File: src/rtl/spi_pkg.sv
// Shared definitions for the Motorola-format SPI target and its master-side wrapper.
package spi_pkg;

  // Positions of the polarity and phase bits within the SPI mode number.
  localparam int unsigned CPOL_BIT = 1;
  localparam int unsigned CPHA_BIT = 0;

  // Frame-size limits supported by both ends of the link.
  localparam int unsigned FRAME_SIZE_MIN = 4;
  localparam int unsigned FRAME_SIZE_MAX = 32;

  typedef enum logic [0:0] {
    StIdle,
    StActive
  } spi_state_e;

endpackage

File: src/rtl/spi_in_sync.sv
// Synchroniser for one asynchronous SPI pin, followed by a rise/fall detector.
module spi_in_sync #(
  parameter int unsigned SyncStages = 2,
  parameter logic        ResetVal   = 1'b0
) (
  input  logic clk_i,
  input  logic rst_ni,
  input  logic d_i,
  output logic level_o,
  output logic rise_o,
  output logic fall_o
);

  logic [SyncStages-1:0] sync_q;
  logic                  last_q;

  // Shift the pin through the synchroniser and remember the previous synced level.
  always_ff @(posedge clk_i or negedge rst_ni) begin
    if (!rst_ni) begin
      sync_q <= {SyncStages{ResetVal}};
      last_q <= ResetVal;
    end else begin
      sync_q <= {sync_q[SyncStages-2:0], d_i};
      last_q <= sync_q[SyncStages-1];
    end
  end

  assign level_o = sync_q[SyncStages-1];
  assign rise_o  = level_o & ~last_q;
  assign fall_o  = ~level_o & last_q;

endmodule

File: src/rtl/spi_mot_target.sv
// Motorola-format SPI target: oversampled pins, FSM, bit counter, shift and holding registers.
module spi_mot_target
  import spi_pkg::*;
#(
  parameter int unsigned CFG_MOT_MODE   = 3,
  parameter int unsigned CFG_FRAME_SIZE = 8,
  parameter int unsigned SYNC_STAGES    = 2
) (
  input  logic                      PCLK,
  input  logic                      PRESETN,
  input  logic                      SPICLKI,
  input  logic                      SPISSI,
  input  logic                      SPISDI,
  output logic                      SPISDO,
  output logic                      SPIOEN,
  input  logic [CFG_FRAME_SIZE-1:0] TX_DATA,
  input  logic                      TX_VALID,
  output logic                      TX_READY,
  output logic [CFG_FRAME_SIZE-1:0] RX_DATA,
  output logic                      RX_VALID,
  input  logic                      RX_READY,
  output logic                      TX_UNDERRUN,
  output logic                      RX_OVERFLOW,
  output logic                      FRAME_ABORT
);

  localparam int unsigned N    = CFG_FRAME_SIZE;
  localparam int unsigned CntW = $clog2(N);
  localparam logic [1:0]  Mode = CFG_MOT_MODE[1:0];
  localparam logic        Cpol = Mode[CPOL_BIT];
  localparam logic        Cpha = Mode[CPHA_BIT];

  logic sclk_lvl, sclk_rise, sclk_fall;
  logic ss_lvl, ss_rise, ss_fall;
  logic sdi_lvl, sdi_rise, sdi_fall;

  spi_in_sync #(.SyncStages(SYNC_STAGES), .ResetVal(Cpol)) u_sync_sclk (
    .clk_i  (PCLK),
    .rst_ni (PRESETN),
    .d_i    (SPICLKI),
    .level_o(sclk_lvl),
    .rise_o (sclk_rise),
    .fall_o (sclk_fall)
  );

  spi_in_sync #(.SyncStages(SYNC_STAGES), .ResetVal(1'b1)) u_sync_ss (
    .clk_i  (PCLK),
    .rst_ni (PRESETN),
    .d_i    (SPISSI),
    .level_o(ss_lvl),
    .rise_o (ss_rise),
    .fall_o (ss_fall)
  );

  spi_in_sync #(.SyncStages(SYNC_STAGES), .ResetVal(1'b0)) u_sync_sdi (
    .clk_i  (PCLK),
    .rst_ni (PRESETN),
    .d_i    (SPISDI),
    .level_o(sdi_lvl),
    .rise_o (sdi_rise),
    .fall_o (sdi_fall)
  );

  logic unused_sync;
  assign unused_sync = ^{sclk_lvl, ss_lvl, sdi_rise, sdi_fall};

  // Lead edge leaves the idle level; CPHA picks which edge samples and which shifts.
  logic lead_edge, trail_edge, sample_edge, shift_edge;
  assign lead_edge   = Cpol ? sclk_fall : sclk_rise;
  assign trail_edge  = Cpol ? sclk_rise : sclk_fall;
  assign sample_edge = Cpha ? trail_edge : lead_edge;
  assign shift_edge  = Cpha ? lead_edge : trail_edge;

  spi_state_e      state_q, state_d;
  logic [CntW-1:0] bitcnt_q, bitcnt_d;
  logic [N-1:0]    rx_shift_q, rx_shift_d;
  logic [N-1:0]    tx_shift_q, tx_shift_d;
  logic [N-1:0]    tx_hold_q, tx_hold_d;
  logic            tx_full_q, tx_full_d;
  logic [N-1:0]    rx_data_q, rx_data_d;
  logic            rx_valid_q, rx_valid_d;
  logic            sdo_q, sdo_d;
  logic            oen_q, oen_d;
  // Back-to-back frame waiting for its first shift edge to load and present.
  logic            pend_q, pend_d;
  logic            underrun_q, underrun_d;
  logic            overflow_q, overflow_d;
  logic            abort_q, abort_d;

  logic            frame_start, start_present, frame_done;
  logic [N-1:0]    rx_word, start_word;

  // State register for FSM, datapath and pulse outputs.
  always_ff @(posedge PCLK or negedge PRESETN) begin
    if (!PRESETN) begin
      state_q    <= StIdle;
      bitcnt_q   <= '0;
      rx_shift_q <= '0;
      tx_shift_q <= '0;
      tx_hold_q  <= '0;
      tx_full_q  <= 1'b0;
      rx_data_q  <= '0;
      rx_valid_q <= 1'b0;
      sdo_q      <= 1'b0;
      oen_q      <= 1'b0;
      pend_q     <= 1'b0;
      underrun_q <= 1'b0;
      overflow_q <= 1'b0;
      abort_q    <= 1'b0;
    end else begin
      state_q    <= state_d;
      bitcnt_q   <= bitcnt_d;
      rx_shift_q <= rx_shift_d;
      tx_shift_q <= tx_shift_d;
      tx_hold_q  <= tx_hold_d;
      tx_full_q  <= tx_full_d;
      rx_data_q  <= rx_data_d;
      rx_valid_q <= rx_valid_d;
      sdo_q      <= sdo_d;
      oen_q      <= oen_d;
      pend_q     <= pend_d;
      underrun_q <= underrun_d;
      overflow_q <= overflow_d;
      abort_q    <= abort_d;
    end
  end

  // Next-state logic: frame sequencing, shifting and both handshakes.
  always_comb begin
    state_d       = state_q;
    bitcnt_d      = bitcnt_q;
    rx_shift_d    = rx_shift_q;
    tx_shift_d    = tx_shift_q;
    tx_hold_d     = tx_hold_q;
    tx_full_d     = tx_full_q;
    rx_data_d     = rx_data_q;
    rx_valid_d    = rx_valid_q;
    sdo_d         = sdo_q;
    oen_d         = oen_q;
    pend_d        = pend_q;
    underrun_d    = 1'b0;
    overflow_d    = 1'b0;
    abort_d       = 1'b0;
    frame_start   = 1'b0;
    start_present = 1'b0;
    frame_done    = 1'b0;
    rx_word       = {rx_shift_q[N-2:0], sdi_lvl};
    start_word    = tx_full_q ? tx_hold_q : '0;

    unique case (state_q)
      StIdle: begin
        if (ss_fall) begin
          state_d       = StActive;
          oen_d         = 1'b1;
          bitcnt_d      = '0;
          pend_d        = 1'b0;
          frame_start   = 1'b1;
          // CPHA=0 must have the first bit on the line before the first edge.
          start_present = ~Cpha;
        end
      end
      StActive: begin
        if (ss_rise) begin
          // SS wins over any edge seen in the same cycle.
          state_d  = StIdle;
          oen_d    = 1'b0;
          sdo_d    = 1'b0;
          pend_d   = 1'b0;
          bitcnt_d = '0;
          abort_d  = (bitcnt_q != '0);
        end else begin
          if (sample_edge) begin
            rx_shift_d = rx_word;
            if (bitcnt_q == CntW'(N - 1)) begin
              bitcnt_d   = '0;
              frame_done = 1'b1;
              pend_d     = 1'b1;
            end else begin
              bitcnt_d = bitcnt_q + 1'b1;
            end
          end
          if (shift_edge) begin
            if (pend_q) begin
              frame_start   = 1'b1;
              start_present = 1'b1;
              pend_d        = 1'b0;
            end else begin
              sdo_d      = tx_shift_q[N-1];
              tx_shift_d = {tx_shift_q[N-2:0], 1'b0};
            end
          end
        end
      end
      default: state_d = StIdle;
    endcase

    if (frame_start) begin
      underrun_d = ~tx_full_q;
      tx_full_d  = 1'b0;
      if (start_present) begin
        sdo_d      = start_word[N-1];
        tx_shift_d = {start_word[N-2:0], 1'b0};
      end else begin
        tx_shift_d = start_word;
      end
    end

    // A load coinciding with an empty-holding start fills holding for the next frame.
    if (TX_VALID && !tx_full_q) begin
      tx_hold_d = TX_DATA;
      tx_full_d = 1'b1;
    end

    if (rx_valid_q && RX_READY) begin
      rx_valid_d = 1'b0;
    end
    if (frame_done) begin
      if (!rx_valid_q || RX_READY) begin
        rx_data_d  = rx_word;
        rx_valid_d = 1'b1;
      end else begin
        overflow_d = 1'b1;
      end
    end
  end

  assign SPISDO      = sdo_q;
  assign SPIOEN      = oen_q;
  assign TX_READY    = ~tx_full_q;
  assign RX_DATA     = rx_data_q;
  assign RX_VALID    = rx_valid_q;
  assign TX_UNDERRUN = underrun_q;
  assign RX_OVERFLOW = overflow_q;
  assign FRAME_ABORT = abort_q;

endmodule

File: config.mk
export PLATFORM = ihp-sg13g2
export DESIGN_NAME = spi_mot_target
export DESIGN_NICKNAME = d
export VERILOG_FILES = /design/src/rtl/spi_pkg.sv /design/src/rtl/spi_in_sync.sv /design/src/rtl/spi_mot_target.sv
export SDC_FILE = /design/constraint.sdc
export NUM_CORES = 1
export LEC_CHECK = 0
export BUFFER_PORTS_ARGS = -buffer_cell sg13g2_buf_1
export CAP_MARGIN = 20
export CELL_PAD_IN_SITES_DETAIL_PLACEMENT = 0
export CELL_PAD_IN_SITES_GLOBAL_PLACEMENT = 1
export CORE_MARGIN = 17
export CORE_UTILIZATION = 49
export CTS_CLUSTER_DIAMETER = 60
export DETAILED_ROUTE_END_ITERATION = 10
export PLACE_DENSITY_LB_ADDON = 0.08
export SLEW_MARGIN = 20
export SYNTH_ARGS = -nofsm -noshare
export SYNTH_HDL_FRONTEND = slang
export SYNTH_HIERARCHICAL = 1
export SYNTH_SLANG_ARGS = --single-unit
File: constraint.sdc
create_clock -name PCLK -period 1.7 [get_ports PCLK]
set_clock_uncertainty 0.05 [all_clocks]
set_input_delay 0.17 -clock PCLK [delete_from_list [all_inputs] [get_ports PCLK]]
set_output_delay 0.17 -clock PCLK [all_outputs]
set_load 0.005 [all_outputs]
=== Yosys cells after proc, flatten, opt, wreduce, memory -nomap -nowiden ===
Cells that the tools add are included.

* Equal/unequal tests: 6
* Multiplexer cells: 50
* Reductions and logical operators: 14
* Add/subtract/negate cells: 1
* Bitwise logic cells: 11

{| class="wikitable"
|+ Operators by type and width
! kind !! count
|-
| $mux 8 || 7
|-
| $mux 1 || 33
|-
| $mux 3 || 4
|-
| $pmux 1 s2 || 5
|-
| $not 1->1 || 7
|-
| $pmux 3 s2 || 1
|-
| $reduce_and 2->1 || 3
|-
| $reduce_bool 2->1 || 3
|-
| $and 1x1->1 || 4
|-
| $ne 2x1->1 const B || 2
|-
| $ne 2x2->1 const B || 2
|-
| $reduce_and 4->1 || 1
|-
| $add 3x1->3 const B || 1
|-
| $eq 3x3->1 const B || 1
|-
| $ne 3x3->1 const B || 1
|-
| $reduce_and 3->1 || 1
|-
| $reduce_bool 3->1 || 1
|-
| $logic_and 1x1->1 || 2
|-
| $logic_not 1->1 || 2
|-
| $logic_or 1x1->1 || 1
|}

* Output and inout port bits: 15
* Input port bits: 15
* Flip-flop bits (word level): 51
* Word-level logic and storage cells: 101

=== Longest topological paths before layout ===
Gate-level depths: netlist of run 1.

* Depth in word-level cells: 7
* Depth in mapped cells: 6
* Gate-level depth less buffers: 5

=== Modules after synthesis ===
Netlist of run 1, hierarchy kept.

{| class="wikitable"
|+ By module, submodules not included
! module !! sequential area each (um^2) !! times used !! area each (um^2) !! cells each
|-
| spi_mot_target || 2106.5 || 1 || 3385.3 || 161
|-
| spi_in_sync at u_sync_sclk ... || 147.0 || 2 || 183.3 || 7
|-
| spi_in_sync at u_sync_sdi || 147.0 || 1 || 165.1 || 5
|}

=== Least setup slack after synthesis of run 1 ===
OpenSTA, ideal clock, no wires.

* Path type: flip-flop to flip-flop
* From: register u_sync_sclk.last_q
* To: register rx_data_q[0], in the netlist RX_DATA[0]
* Library setup time: 0.122 ns
* Data required time: 1.528 ns
* Clock period less this slack: 1.134 ns
* Arrival time: 0.962 ns
* Path buffers: 1
* Path slack: 0.566 ns
* Stages on the path, launching flop included: 7
* Path through: dfrbpq_1 > nor2b_2 > and2_1 > nand4_1 > nor2b_2 > buf_8 > mux2_1

* Cells in the longest elaborated chain, start to end: 6

{| class="wikitable"
|+ RTL lines
! what !! line !! text
|-
| from (decl) || spi_in_sync.sv:15 || <nowiki>logic last_q;</nowiki>
|-
| from (signal assigned) || spi_in_sync.sv:21 || <nowiki>last_q <= ResetVal;</nowiki>
|-
| from (signal assigned) || spi_in_sync.sv:24 || <nowiki>last_q <= sync_q[SyncStages-1];</nowiki>
|-
| $not 1->1 || spi_in_sync.sv:29 || <nowiki>assign rise_o = level_o & ~last_q;</nowiki>
|-
| $and 1x1->1 || spi_in_sync.sv:29 ||
|-
| via sample_edge || spi_mot_target.sv:68 || <nowiki>logic lead_edge, trail_edge, sample_edge, shift_edge;</nowiki>
|-
| $mux 1 || spi_mot_target.sv:172 || <nowiki>if (sample_edge) begin</nowiki>
|-
| $mux 1 || spi_mot_target.sv:163 || <nowiki>if (ss_rise) begin</nowiki>
|-
| $mux 1 || spi_mot_target.sv:150 || <nowiki>unique case (state_q)</nowiki>
|-
| $reduce_and 2->1 (no source line) || -- ||
|-
| to (signal assigned) || spi_mot_target.sv:117 || <nowiki>rx_data_q <= rx_data_d;</nowiki>
|-
| to (decl) || spi_mot_target.sv:80 || <nowiki>logic [N-1:0] rx_data_q, rx_data_d;</nowiki>
|}

The timed path passes the listed nets, and every way through them passes these cells.
A chain may end at the register's enable or synchronous reset.

=== Worst setup path in the final report of run 1 ===
Ends and elaborated chain as after synthesis.

==> results of run 1 <==
==> registers in the layout (all words and copies together) (netlist names) <==
| signal | count |
|---|---|
| RX_DATA | 8 |
| tx_full_q | 1 |
| u_sync_sdi/sync_q | 2 |
| u_sync_ss/last_q | 1 |
| tx_shift_q | 8 |
| rx_shift_q | 7 |
| SPISDO | 1 |
| state_q | 1 |
| SPIOEN | 1 |
| tx_hold_q | 8 |
| TX_UNDERRUN | 1 |
| RX_VALID | 1 |
| pend_q | 1 |
| bitcnt_q | 3 |
| RX_OVERFLOW | 1 |
| u_sync_sclk/last_q | 1 |
| u_sync_ss/sync_q | 2 |
| u_sync_sclk/sync_q | 2 |
| FRAME_ABORT | 1 |
==> cell type report <==
class / count / share of cell area
Inverter: 8 / 0.0101
Sequential cell: 51 / 0.580
Clock inverter: 5 / 0.00632
Clock buffer: 9 / 0.0303
Timing Repair Buffer: 45 / 0.0826
Multi-Input combinational cell: 112 / 0.291
==> power by group through the flow <==
stage,clock (mW),sequential [mW],combinational [mW]
2_1_floorplan,0,2.14,0.281
3_3_place_gp,0,2.17,0.364
3_5_place_dp,0,2.19,0.371
4_1_cts,0.475,2.16,0.378
5_1_grt,0.517,2.19,0.423
6_report,0.454,2.16,0.374
==> worst max-delay path, delay by kind of cell (launching register included) <==
kind          cells  cell delay, ns
flops             1            0.20
simple gates      4            0.81
mux               1            0.22
==> worst min path at each step <==
stage,slack [ns],cells after the start,start,end
after floorplan,0.13,0,u_sync_sclk/sync_q[0],u_sync_sclk/sync_q[1]
final,0.08,2,TX_DATA[1],tx_hold_q[1]
after global placement,0.14,0,u_sync_sclk/sync_q[0],u_sync_sclk/sync_q[1]
after global routing,0.05,2,TX_DATA[2],tx_hold_q[2]
after detailed placement,0.14,0,u_sync_sclk/sync_q[0],u_sync_sclk/sync_q[1]
after CTS,0.0008,2,SPISSI,u_sync_ss/sync_q[0]
==> cells in the final DEF (no fill, tap or decap) <==
| master | count |
|---|---|
| dfrbpq_1 | 51 |
| buf_1 | 41 |
| mux2_1 | 23 |
| nand2_1 | 14 |
| o21ai_1 | 14 |
| inv_1 | 13 |
| a21oi_1 | 11 |
| a22oi_1 | 9 |
| buf_4 | 9 |
| or2_1 | 7 |
| nand2b_1 | 6 |
| nor2b_2 | 6 |
| nand3_1 | 6 |
| nor2_1 | 4 |
| and2_1 | 3 |
| xnor2_1 | 3 |
| dlygate4sd3_1 | 3 |
| nor3_1 | 2 |
| nor2b_1 | 2 |
| nand4_1 | 1 |
| a21o_1 | 1 |
| buf_2 | 1 |
==> stage by stage <==
step	cell area, um2	hold slack (ns)	std cells
6_report	4310	0.0766	230
5_1_grt	4310	0.0460	230
4_1_cts	4290	0.000775	229
3_5_place_dp	4100	0.137	213
3_3_place_gp	4100	0.137	213
2_1_floorplan	3840	0.134	175
==> metal layers <==
metal,vias up,wire length [um],global-route usage
Metal1,757,-,-
Metal2,626,3130,0.146
Metal3,20,2610,0.0902
Metal4,0,120,0
Metal5,-,0,0
==> results.sh, run 1 <==
export IMPL_synth_nets=190
export IMPL_seq_area_um2=2500
export IMPL_wl_per_cell_um=25.5
export IMPL_antenna_cells=0
export IMPL_worst_endpoint_arrival_ns=1.45
export IMPL_timing_rr_end="RX_DATA[0]"
export IMPL_first_pass_iters=4
export IMPL_syn_inst=175
export IMPL_multiInputGateArea_um2=1250
export IMPL_status="finished, final reports clean"
export IMPL_synth_warnings=6
export IMPL_peakVddDrop_v=0.00293
export IMPL_p_int_mw=2.43
export IMPL_worst_pin_slew_ns=0.332
export IMPL_crit_required_ns=1.76
export IMPL_place_hpwl_um=4380
export IMPL_tritoncts="done"
export IMPL_ant_nets=0
export IMPL_fin_crit_sh=0.819
export IMPL_nets=242
export IMPL_cp_slowest_cell="nor2b_2"
export IMPL_fmax_mhz=719
export IMPL_io_buffers=29
export IMPL_chipWidth_um=123
export IMPL_clk_pin_slew_ns=0.05
export IMPL_rsz0062_at_grt="no"
export IMPL_overflow=0
export IMPL_drv_fanout=0
export IMPL_critPathMaxFanout=8
export IMPL_nFillCells=388
export IMPL_hold_viol=0
export IMPL_post_cts_resized=0
export IMPL_grt_pass1_vias=1500
export IMPL_setup_tns_ns=0
export IMPL_cts_num_sinks=51
export IMPL_die_h_um=123
export IMPL_setup_ws_ns=0.308
export IMPL_htree_num_levels=3
export IMPL_fin_util=0.590
export IMPL_finalPower_mw=2.99
export IMPL_switching_power_mw=0.558
export IMPL_clock_latency_ns=0.23
export IMPL_die_area_um2=15000
export IMPL_tapCellCount=0
export IMPL_cts_buffers=9
export IMPL_end_kind="register"
export IMPL_p_comb_frac=0.125
export IMPL_num_vias=1403
export IMPL_syn2layout_area_growth_pct=12.2
export IMPL_io_pins=30
export IMPL_syn_cell_area_um2=3840
export IMPL_dp_slack_ns=0.322
export IMPL_power_frac_seq=0.723
export IMPL_worst_r2r_cell_count=5
export IMPL_r2r_start="u_sync_sclk/last_q"
export IMPL_core_area_um2=7300
export IMPL_antenna_found_initial=0
export IMPL_slew_viol_final=0
export IMPL_drt_total_wl_um=5860
export IMPL_num_rows=22
export IMPL_drt_iter0_drc=75
export IMPL_via_per_inst=6.10
export IMPL_setup_viol_count_final=0
export IMPL_cts_path_max_buffers=2
export IMPL_start_kind="register"
export IMPL_max_cap_viol_count=0
export IMPL_gp_congestion=0.489
export IMPL_crit_path_start="u_sync_sclk/last_q"
export IMPL_hold_buffers=2
export IMPL_drive_gt1_frac=0.0696
export IMPL_p_leak_nw=208
export IMPL_grt_pass1_wl_um=9740
export IMPL_grt_use_total=0.0573
export IMPL_swShare=0.186
export IMPL_powerDensity_nw_per_um2=695
export IMPL_relSlewSlack=0.868
export IMPL_critPathMaxStageDelay_ns=0.28
export IMPL_cts_root_buf="buf_4"
export IMPL_endpoint="RX_DATA[0]"
export IMPL_hp_class="input pin to register"
export IMPL_path_class="register to register"
export IMPL_r2r_slack_ns=0.31
export IMPL_avgSynthCellArea_um2=21.9
export IMPL_postCtsSetupRepairBufs=0
export IMPL_initial_core_util=0.526
export IMPL_crit_path_frequent_cell="nor2b_2"
export IMPL_grt_max_degree=9
export IMPL_route_detailed_drc=0
export IMPL_clkPwrFrac=0.152
export IMPL_min_period_ns=1.39
export IMPL_path_cells="nor2b_2, and2_1, nand4_1, nor2b_2, mux2_1"
Note: power is estimated with default switching activity, not from simulation.
==> run 2: changes to the inputs <==
- ABC_AREA: unset -> 1
- CORE_UTILIZATION: 49 -> 41
- clock period: 1.7 -> 1.1 ns (I/O delays scaled with it)
==> results.sh, run 2 <==
export IMPL_r2r_slack_ns=0.09
export IMPL_via_per_inst=5.04
export IMPL_drt_total_wl_um=6310
export IMPL_min_from="RX_READY"
export IMPL_clk_pin_slew_ns=0.05
export IMPL_die_h_um=134
export IMPL_overflow=0
export IMPL_clock_latency_ns=0.24
export IMPL_power_frac_seq=0.687
export IMPL_tritoncts="done"
export IMPL_switching_power_mw=0.964
export IMPL_finalPower_mw=4.77
export IMPL_cts_buffers=9
export IMPL_core_area_um2=9810
export IMPL_relSlewSlack=0.916
export IMPL_slew_viol_final=0
export IMPL_place_hpwl_um=4800
export IMPL_fmax_mhz=994
export IMPL_cp_slowest_cell="dfrbpq_1"
export IMPL_hold_viol=0
export IMPL_grt_max_degree=9
export IMPL_crit_path_frequent_cell="nor2_2"
export IMPL_antenna_cells=0
export IMPL_first_pass_iters=4
export IMPL_powerDensity_nw_per_um2=963
export IMPL_place_area_um2=4550
export IMPL_route_detailed_drc=0
export IMPL_chipWidth_um=134
export IMPL_drt_iter0_drc=83
export IMPL_critPathMaxFanout=5
export IMPL_htree_num_levels=3
export IMPL_worst_endpoint_arrival_ns=1.06
export IMPL_nFillCells=580
export IMPL_syn_cell_area_um2=4120
export IMPL_syn_inst=250
export IMPL_initial_core_util=0.420
export IMPL_cp_top_family="simple AND/OR/NAND/NOR gates"
export IMPL_peakVddDrop_v=0.0110
export IMPL_path_cells="inv_2, nor2_2, nor2_2, nand2_2, nor2_2, nand2_2, buf_2, o21ai_1"
export IMPL_min_delay_worst_endpoint="RX_OVERFLOW"
export IMPL_avgSynthCellArea_um2=16.5
export IMPL_antenna_found_initial=0
export IMPL_cts_path_max_buffers=2
export IMPL_start_kind="register"
export IMPL_p_comb_frac=0.163
export IMPL_fin_crit_sh=0.914
export IMPL_syn2layout_area_growth_pct=20.1
export IMPL_drv_fanout=0
export IMPL_cts_num_sinks=51
export IMPL_place_inst=300
export IMPL_setup_tns_ns=0
export IMPL_final_common_cell="nand2_1"
export IMPL_tapCellCount=0
export IMPL_instances_no_fill=329
export IMPL_mostFrequentLayoutCells="80 x nand2_1, 49 x dfrbpq_1, 43 x buf_1, 39 x inv_1, 22 x o21ai_1"
export IMPL_status="finished, final reports clean"
export IMPL_crit_required_ns=1.15
export IMPL_ant_nets=0
export IMPL_grt_pass1_vias=1745
export IMPL_nets=341
export IMPL_worst_r2r_cell_count=8
export IMPL_clkPwrFrac=0.150
export IMPL_hp_class="input pin to register"
export IMPL_gp_congestion=0.467
export IMPL_swShare=0.202
export IMPL_cts_root_buf="buf_4"
export IMPL_worst_pin_slew_ns=0.211
export IMPL_end_kind="register"
export IMPL_num_rows=26
export IMPL_num_vias=1659
export IMPL_path_class="register to register"
export IMPL_grt_pass1_wl_um=10400
export IMPL_io_buffers=29
export IMPL_die_area_um2=18000
export IMPL_r2r_start="u_sync_ss/last_q"
export IMPL_synth_warnings=6
export IMPL_io_pins=30
export IMPL_fin_util=0.504
export IMPL_finalInstanceArea_um2=4950
export IMPL_hold_depth=3
export IMPL_path_buf_inv=2
export IMPL_timing_rr_end="RX_DATA[2]"
export IMPL_critPathMaxStageDelay_ns=0.20
export IMPL_p_leak_nw=327
export IMPL_p_int_mw=3.80
export IMPL_wl_per_cell_um=19.2
export IMPL_synth_nets=265
export IMPL_max_cap_viol_count=0
export IMPL_rsz0062_at_grt="yes"
export IMPL_drive_gt1_frac=0.137
export IMPL_min_period_ns=1.01
export IMPL_grt_use_total=0.0520
export IMPL_setup_viol_count_final=0
[run 2: power by group through the flow]
stage	sequential, mW	clock, mW	combinational (mW)
after floorplan	3.26	0	0.555
after global placement	3.31	0	0.761
after detailed placement	3.32	0	0.752
after CTS	3.28	0.745	0.768
after global routing	3.32	0.813	0.897
final	3.27	0.716	0.777
[run 2: metrics by stage]
| stage | setup slack [ns] | hold slack [ns] |
|---|---|---|
| final | 0.0942 | 0.0562 |
| after global placement | 0.0326 | 0.135 |
| after floorplan | 0.0531 | 0.0922 |
| after CTS | 0.00356 | 0.00200 |
| after detailed placement | 0.0229 | 0.135 |
| after global routing | -0.0109 | 0.0515 |
[run 2: worst reg2reg max path: stages (launching register included)]
cell and delay [ns]:
dfrbpq_1 0.20, inv_2 0.03, nor2_2 0.05, nor2_2 0.12
nand2_2 0.08, nor2_2 0.08, nand2_2 0.08, buf_2 0.11
o21ai_1 0.09
[run 2: area by class of cell]
cell class,count,area (um2),area share
Inverter,39,229,0.0462
Multi-Input combinational cell,154,1340,0.272
Timing Repair Buffer,71,717,0.145
Clock inverter,5,27.2,0.00550
Clock buffer,9,131,0.0264
Sequential cell,51,2500,0.505
[run 2: layer usage]
layer	vias to the layer above	global-route usage	routed length (um)
Metal5	-	0	0
Metal3	4	0.0801	2710
Metal4	0	0	18
Metal1	978	-	-
Metal2	677	0.134	3580
[run 2: what timing repair did]
action,CTS,global route
setup endpoints to repair,0,26
resized for setup,0,6
hold buffers,4,7
setup buffers,0,4
endpoints found under the hold margin,4,7
[run 2: worst max path at each step]
| stage | start | endpoint | slack (ns) | cells after the start |
|---|---|---|---|---|
| final | u_sync_ss/last_q | RX_DATA[2] | 0.09 | 8 |
| after global routing | u_sync_ss/last_q | tx_shift_q[7] | -0.01 | 10 |
| after CTS | u_sync_ss/sync_q[1] | RX_DATA[2] | 0.004 | 7 |
| after detailed placement | u_sync_ss/sync_q[1] | RX_DATA[2] | 0.02 | 7 |
| after global placement | u_sync_ss/sync_q[1] | RX_DATA[5] | 0.03 | 8 |
| after floorplan | u_sync_sclk/sync_q[1] | tx_shift_q[2] | 0.05 | 9 |
==> run 3: changes to the inputs <==
- ABC_AREA: 1 -> unset
- CORE_UTILIZATION: 41 -> 42
==> results.sh, run 3 (synthesis results as in run 1) <==
export IMPL_num_rows=24
export IMPL_place_inst=230
export IMPL_relSlewSlack=0.886
export IMPL_hp_class="input pin to register"
export IMPL_place_hpwl_um=4570
export IMPL_seq_area_um2=2500
export IMPL_start_kind="register"
export IMPL_route_detailed_drc=0
export IMPL_nets=263
export IMPL_clock_latency_ns=0.23
export IMPL_crit_required_ns=1.17
export IMPL_r2r_start="u_sync_sclk/last_q"
export IMPL_antenna_found_initial=0
export IMPL_setup_viol_count_final=0
export IMPL_instances_no_fill=251
export IMPL_io_buffers=29
export IMPL_max_cap_viol_count=0
export IMPL_powerDensity_nw_per_um2=1030
export IMPL_overflow=0
export IMPL_wl_per_cell_um=23.8
export IMPL_fin_crit_sh=0.960
export IMPL_die_area_um2=16800
export IMPL_drv_fanout=0
export IMPL_drt_iter0_drc=35
export IMPL_cts_num_sinks=51
export IMPL_chipWidth_um=130
export IMPL_cp_slowest_cell="dfrbpq_2"
export IMPL_path_class="register to register"
export IMPL_num_vias=1473
export IMPL_via_per_inst=5.87
export IMPL_worst_endpoint_arrival_ns=1.13
export IMPL_gp_congestion=0.479
export IMPL_die_h_um=130
export IMPL_drt_total_wl_um=5970
export IMPL_cts_buffers=9
export IMPL_fmax_mhz=947
export IMPL_htree_num_levels=3
export IMPL_path_cells="nor2b_2, and2_1, nand4_1, nor2b_2, buf_8, mux2_1"
export IMPL_antenna_cells=0
export IMPL_min_from="TX_DATA[7]"
export IMPL_final_common_cell="buf_1"
export IMPL_grt_pass1_wl_um=9860
export IMPL_syn2layout_area_growth_pct=19.2
export IMPL_cts_root_buf="buf_4"
export IMPL_first_pass_iters=4
export IMPL_mostFrequentLayoutCells="51 x buf_1, 48 x dfrbpq_1, 23 x mux2_1, 14 x nand2_1, 14 x o21ai_1"
export IMPL_rsz0062_at_grt="yes"
export IMPL_worst_pin_slew_ns=0.286
export IMPL_ant_nets=0
export IMPL_clk_pin_slew_ns=0.05
export IMPL_p_leak_nw=278
export IMPL_cp_top_family="simple AND/OR/NAND/NOR gates"
export IMPL_tritoncts="done"
export IMPL_holdWs_ns=0.0133
export IMPL_critPathMaxStageDelay_ns=0.19
export IMPL_fin_util=0.531
export IMPL_hold_viol=0
export IMPL_io_pins=30
export IMPL_crit_path_start="u_sync_sclk/last_q"
export IMPL_critPathMaxFanout=8
export IMPL_drive_gt1_frac=0.112
export IMPL_tapCellCount=0
export IMPL_end_kind="register"
export IMPL_min_period_ns=1.06
export IMPL_nFillCells=472
export IMPL_path_buf_inv=1
export IMPL_initial_core_util=0.445
export IMPL_grt_pass1_vias=1623
export IMPL_grt_use_total=0.0521
export IMPL_grt_max_degree=9
export IMPL_peakVddDrop_v=0.0121
export IMPL_place_area_um2=4320
export IMPL_core_area_um2=8620
export IMPL_crit_path_frequent_cell="nor2b_2"
export IMPL_status="finished, final reports clean"
export IMPL_multiInputGateArea_um2=1250
export IMPL_cts_path_max_buffers=2
export IMPL_slew_viol_final=0
export IMPL_finalInstanceArea_um2=4580
==> run 3: cell types whose count changed in the layout (fill, tap and decap cells not counted), sizes merged, moves of 4 or more <==
cell,change
nand2,-69
inv,-31
mux2,+15
nand3,-10
nor2,-10
a22oi,+8
o21ai,-8
nor2b,+7
or2,+7
dlygate4sd3,-6
nand2b,+5
a21oi,+4
==> run 3: path summary, 6_finish.rpt <==
| path | end | cells past startpoint | slack [ns] |
|---|---|---|---|
| max in group asynchronous | tx_shift_q[1] | 3 | 0.54 |
| max reg2reg | RX_DATA[1] | 6 | 0.04 |
| min | tx_hold_q[7] | 2 | 0.01 |
| min in group asynchronous | u_sync_ss/sync_q[0] | 1 | 0.13 |
| max | RX_DATA[1] | 6 | 0.04 |
| min reg2reg | u_sync_sclk/sync_q[1] | 0 | 0.15 |
==> run 3: stage by stage <==
| stage | worst slack [ns] | total power [mW] | setup TNS, ns |
|---|---|---|---|
| 6_report | 0.0439 | 4.69 | 0 |
| 5_1_grt | -0.00940 | 4.90 | -0.0163 |
| 4_1_cts | 0.0133 | 4.72 | 0 |
| 3_5_place_dp | 0.0246 | 4.00 | 0 |
| 3_3_place_gp | 0.0664 | 3.98 | 0 |
| 2_1_floorplan | -0.00397 | 3.74 | -0.0317 |
==> run 3: power by group <==
group	switching, mW	internal, mW
Sequential	0.203	3.13
Clock	0.403	0.315
Combinational	0.280	0.366
==> run 3: routing by layer <==
layer / wire length [um] / GRT usage / up-vias
Metal5: 0 / 0 / -
Metal1: - / - / 797
Metal3: 2770 / 0.0861 / 14
Metal2: 3140 / 0.127 / 662
Metal4: 55 / 0 / 0
==> run 3: final cells by class <==
cell class | instances | area share
Clock buffer | 9 | 0.0285
Timing Repair Buffer | 66 | 0.136
Sequential cell | 51 | 0.547
Clock inverter | 5 | 0.00595
Multi-Input combinational cell | 112 | 0.273
Inverter | 8 | 0.00951
==> run 3: timing repair <==
item / in CTS / in global routing
hold buffers: 4 / 1
resized for setup: 0 / 2
hold endpoints to repair: 4 / 1
setup buffers: 0 / 2
endpoints found under the setup margin: 0 / 15
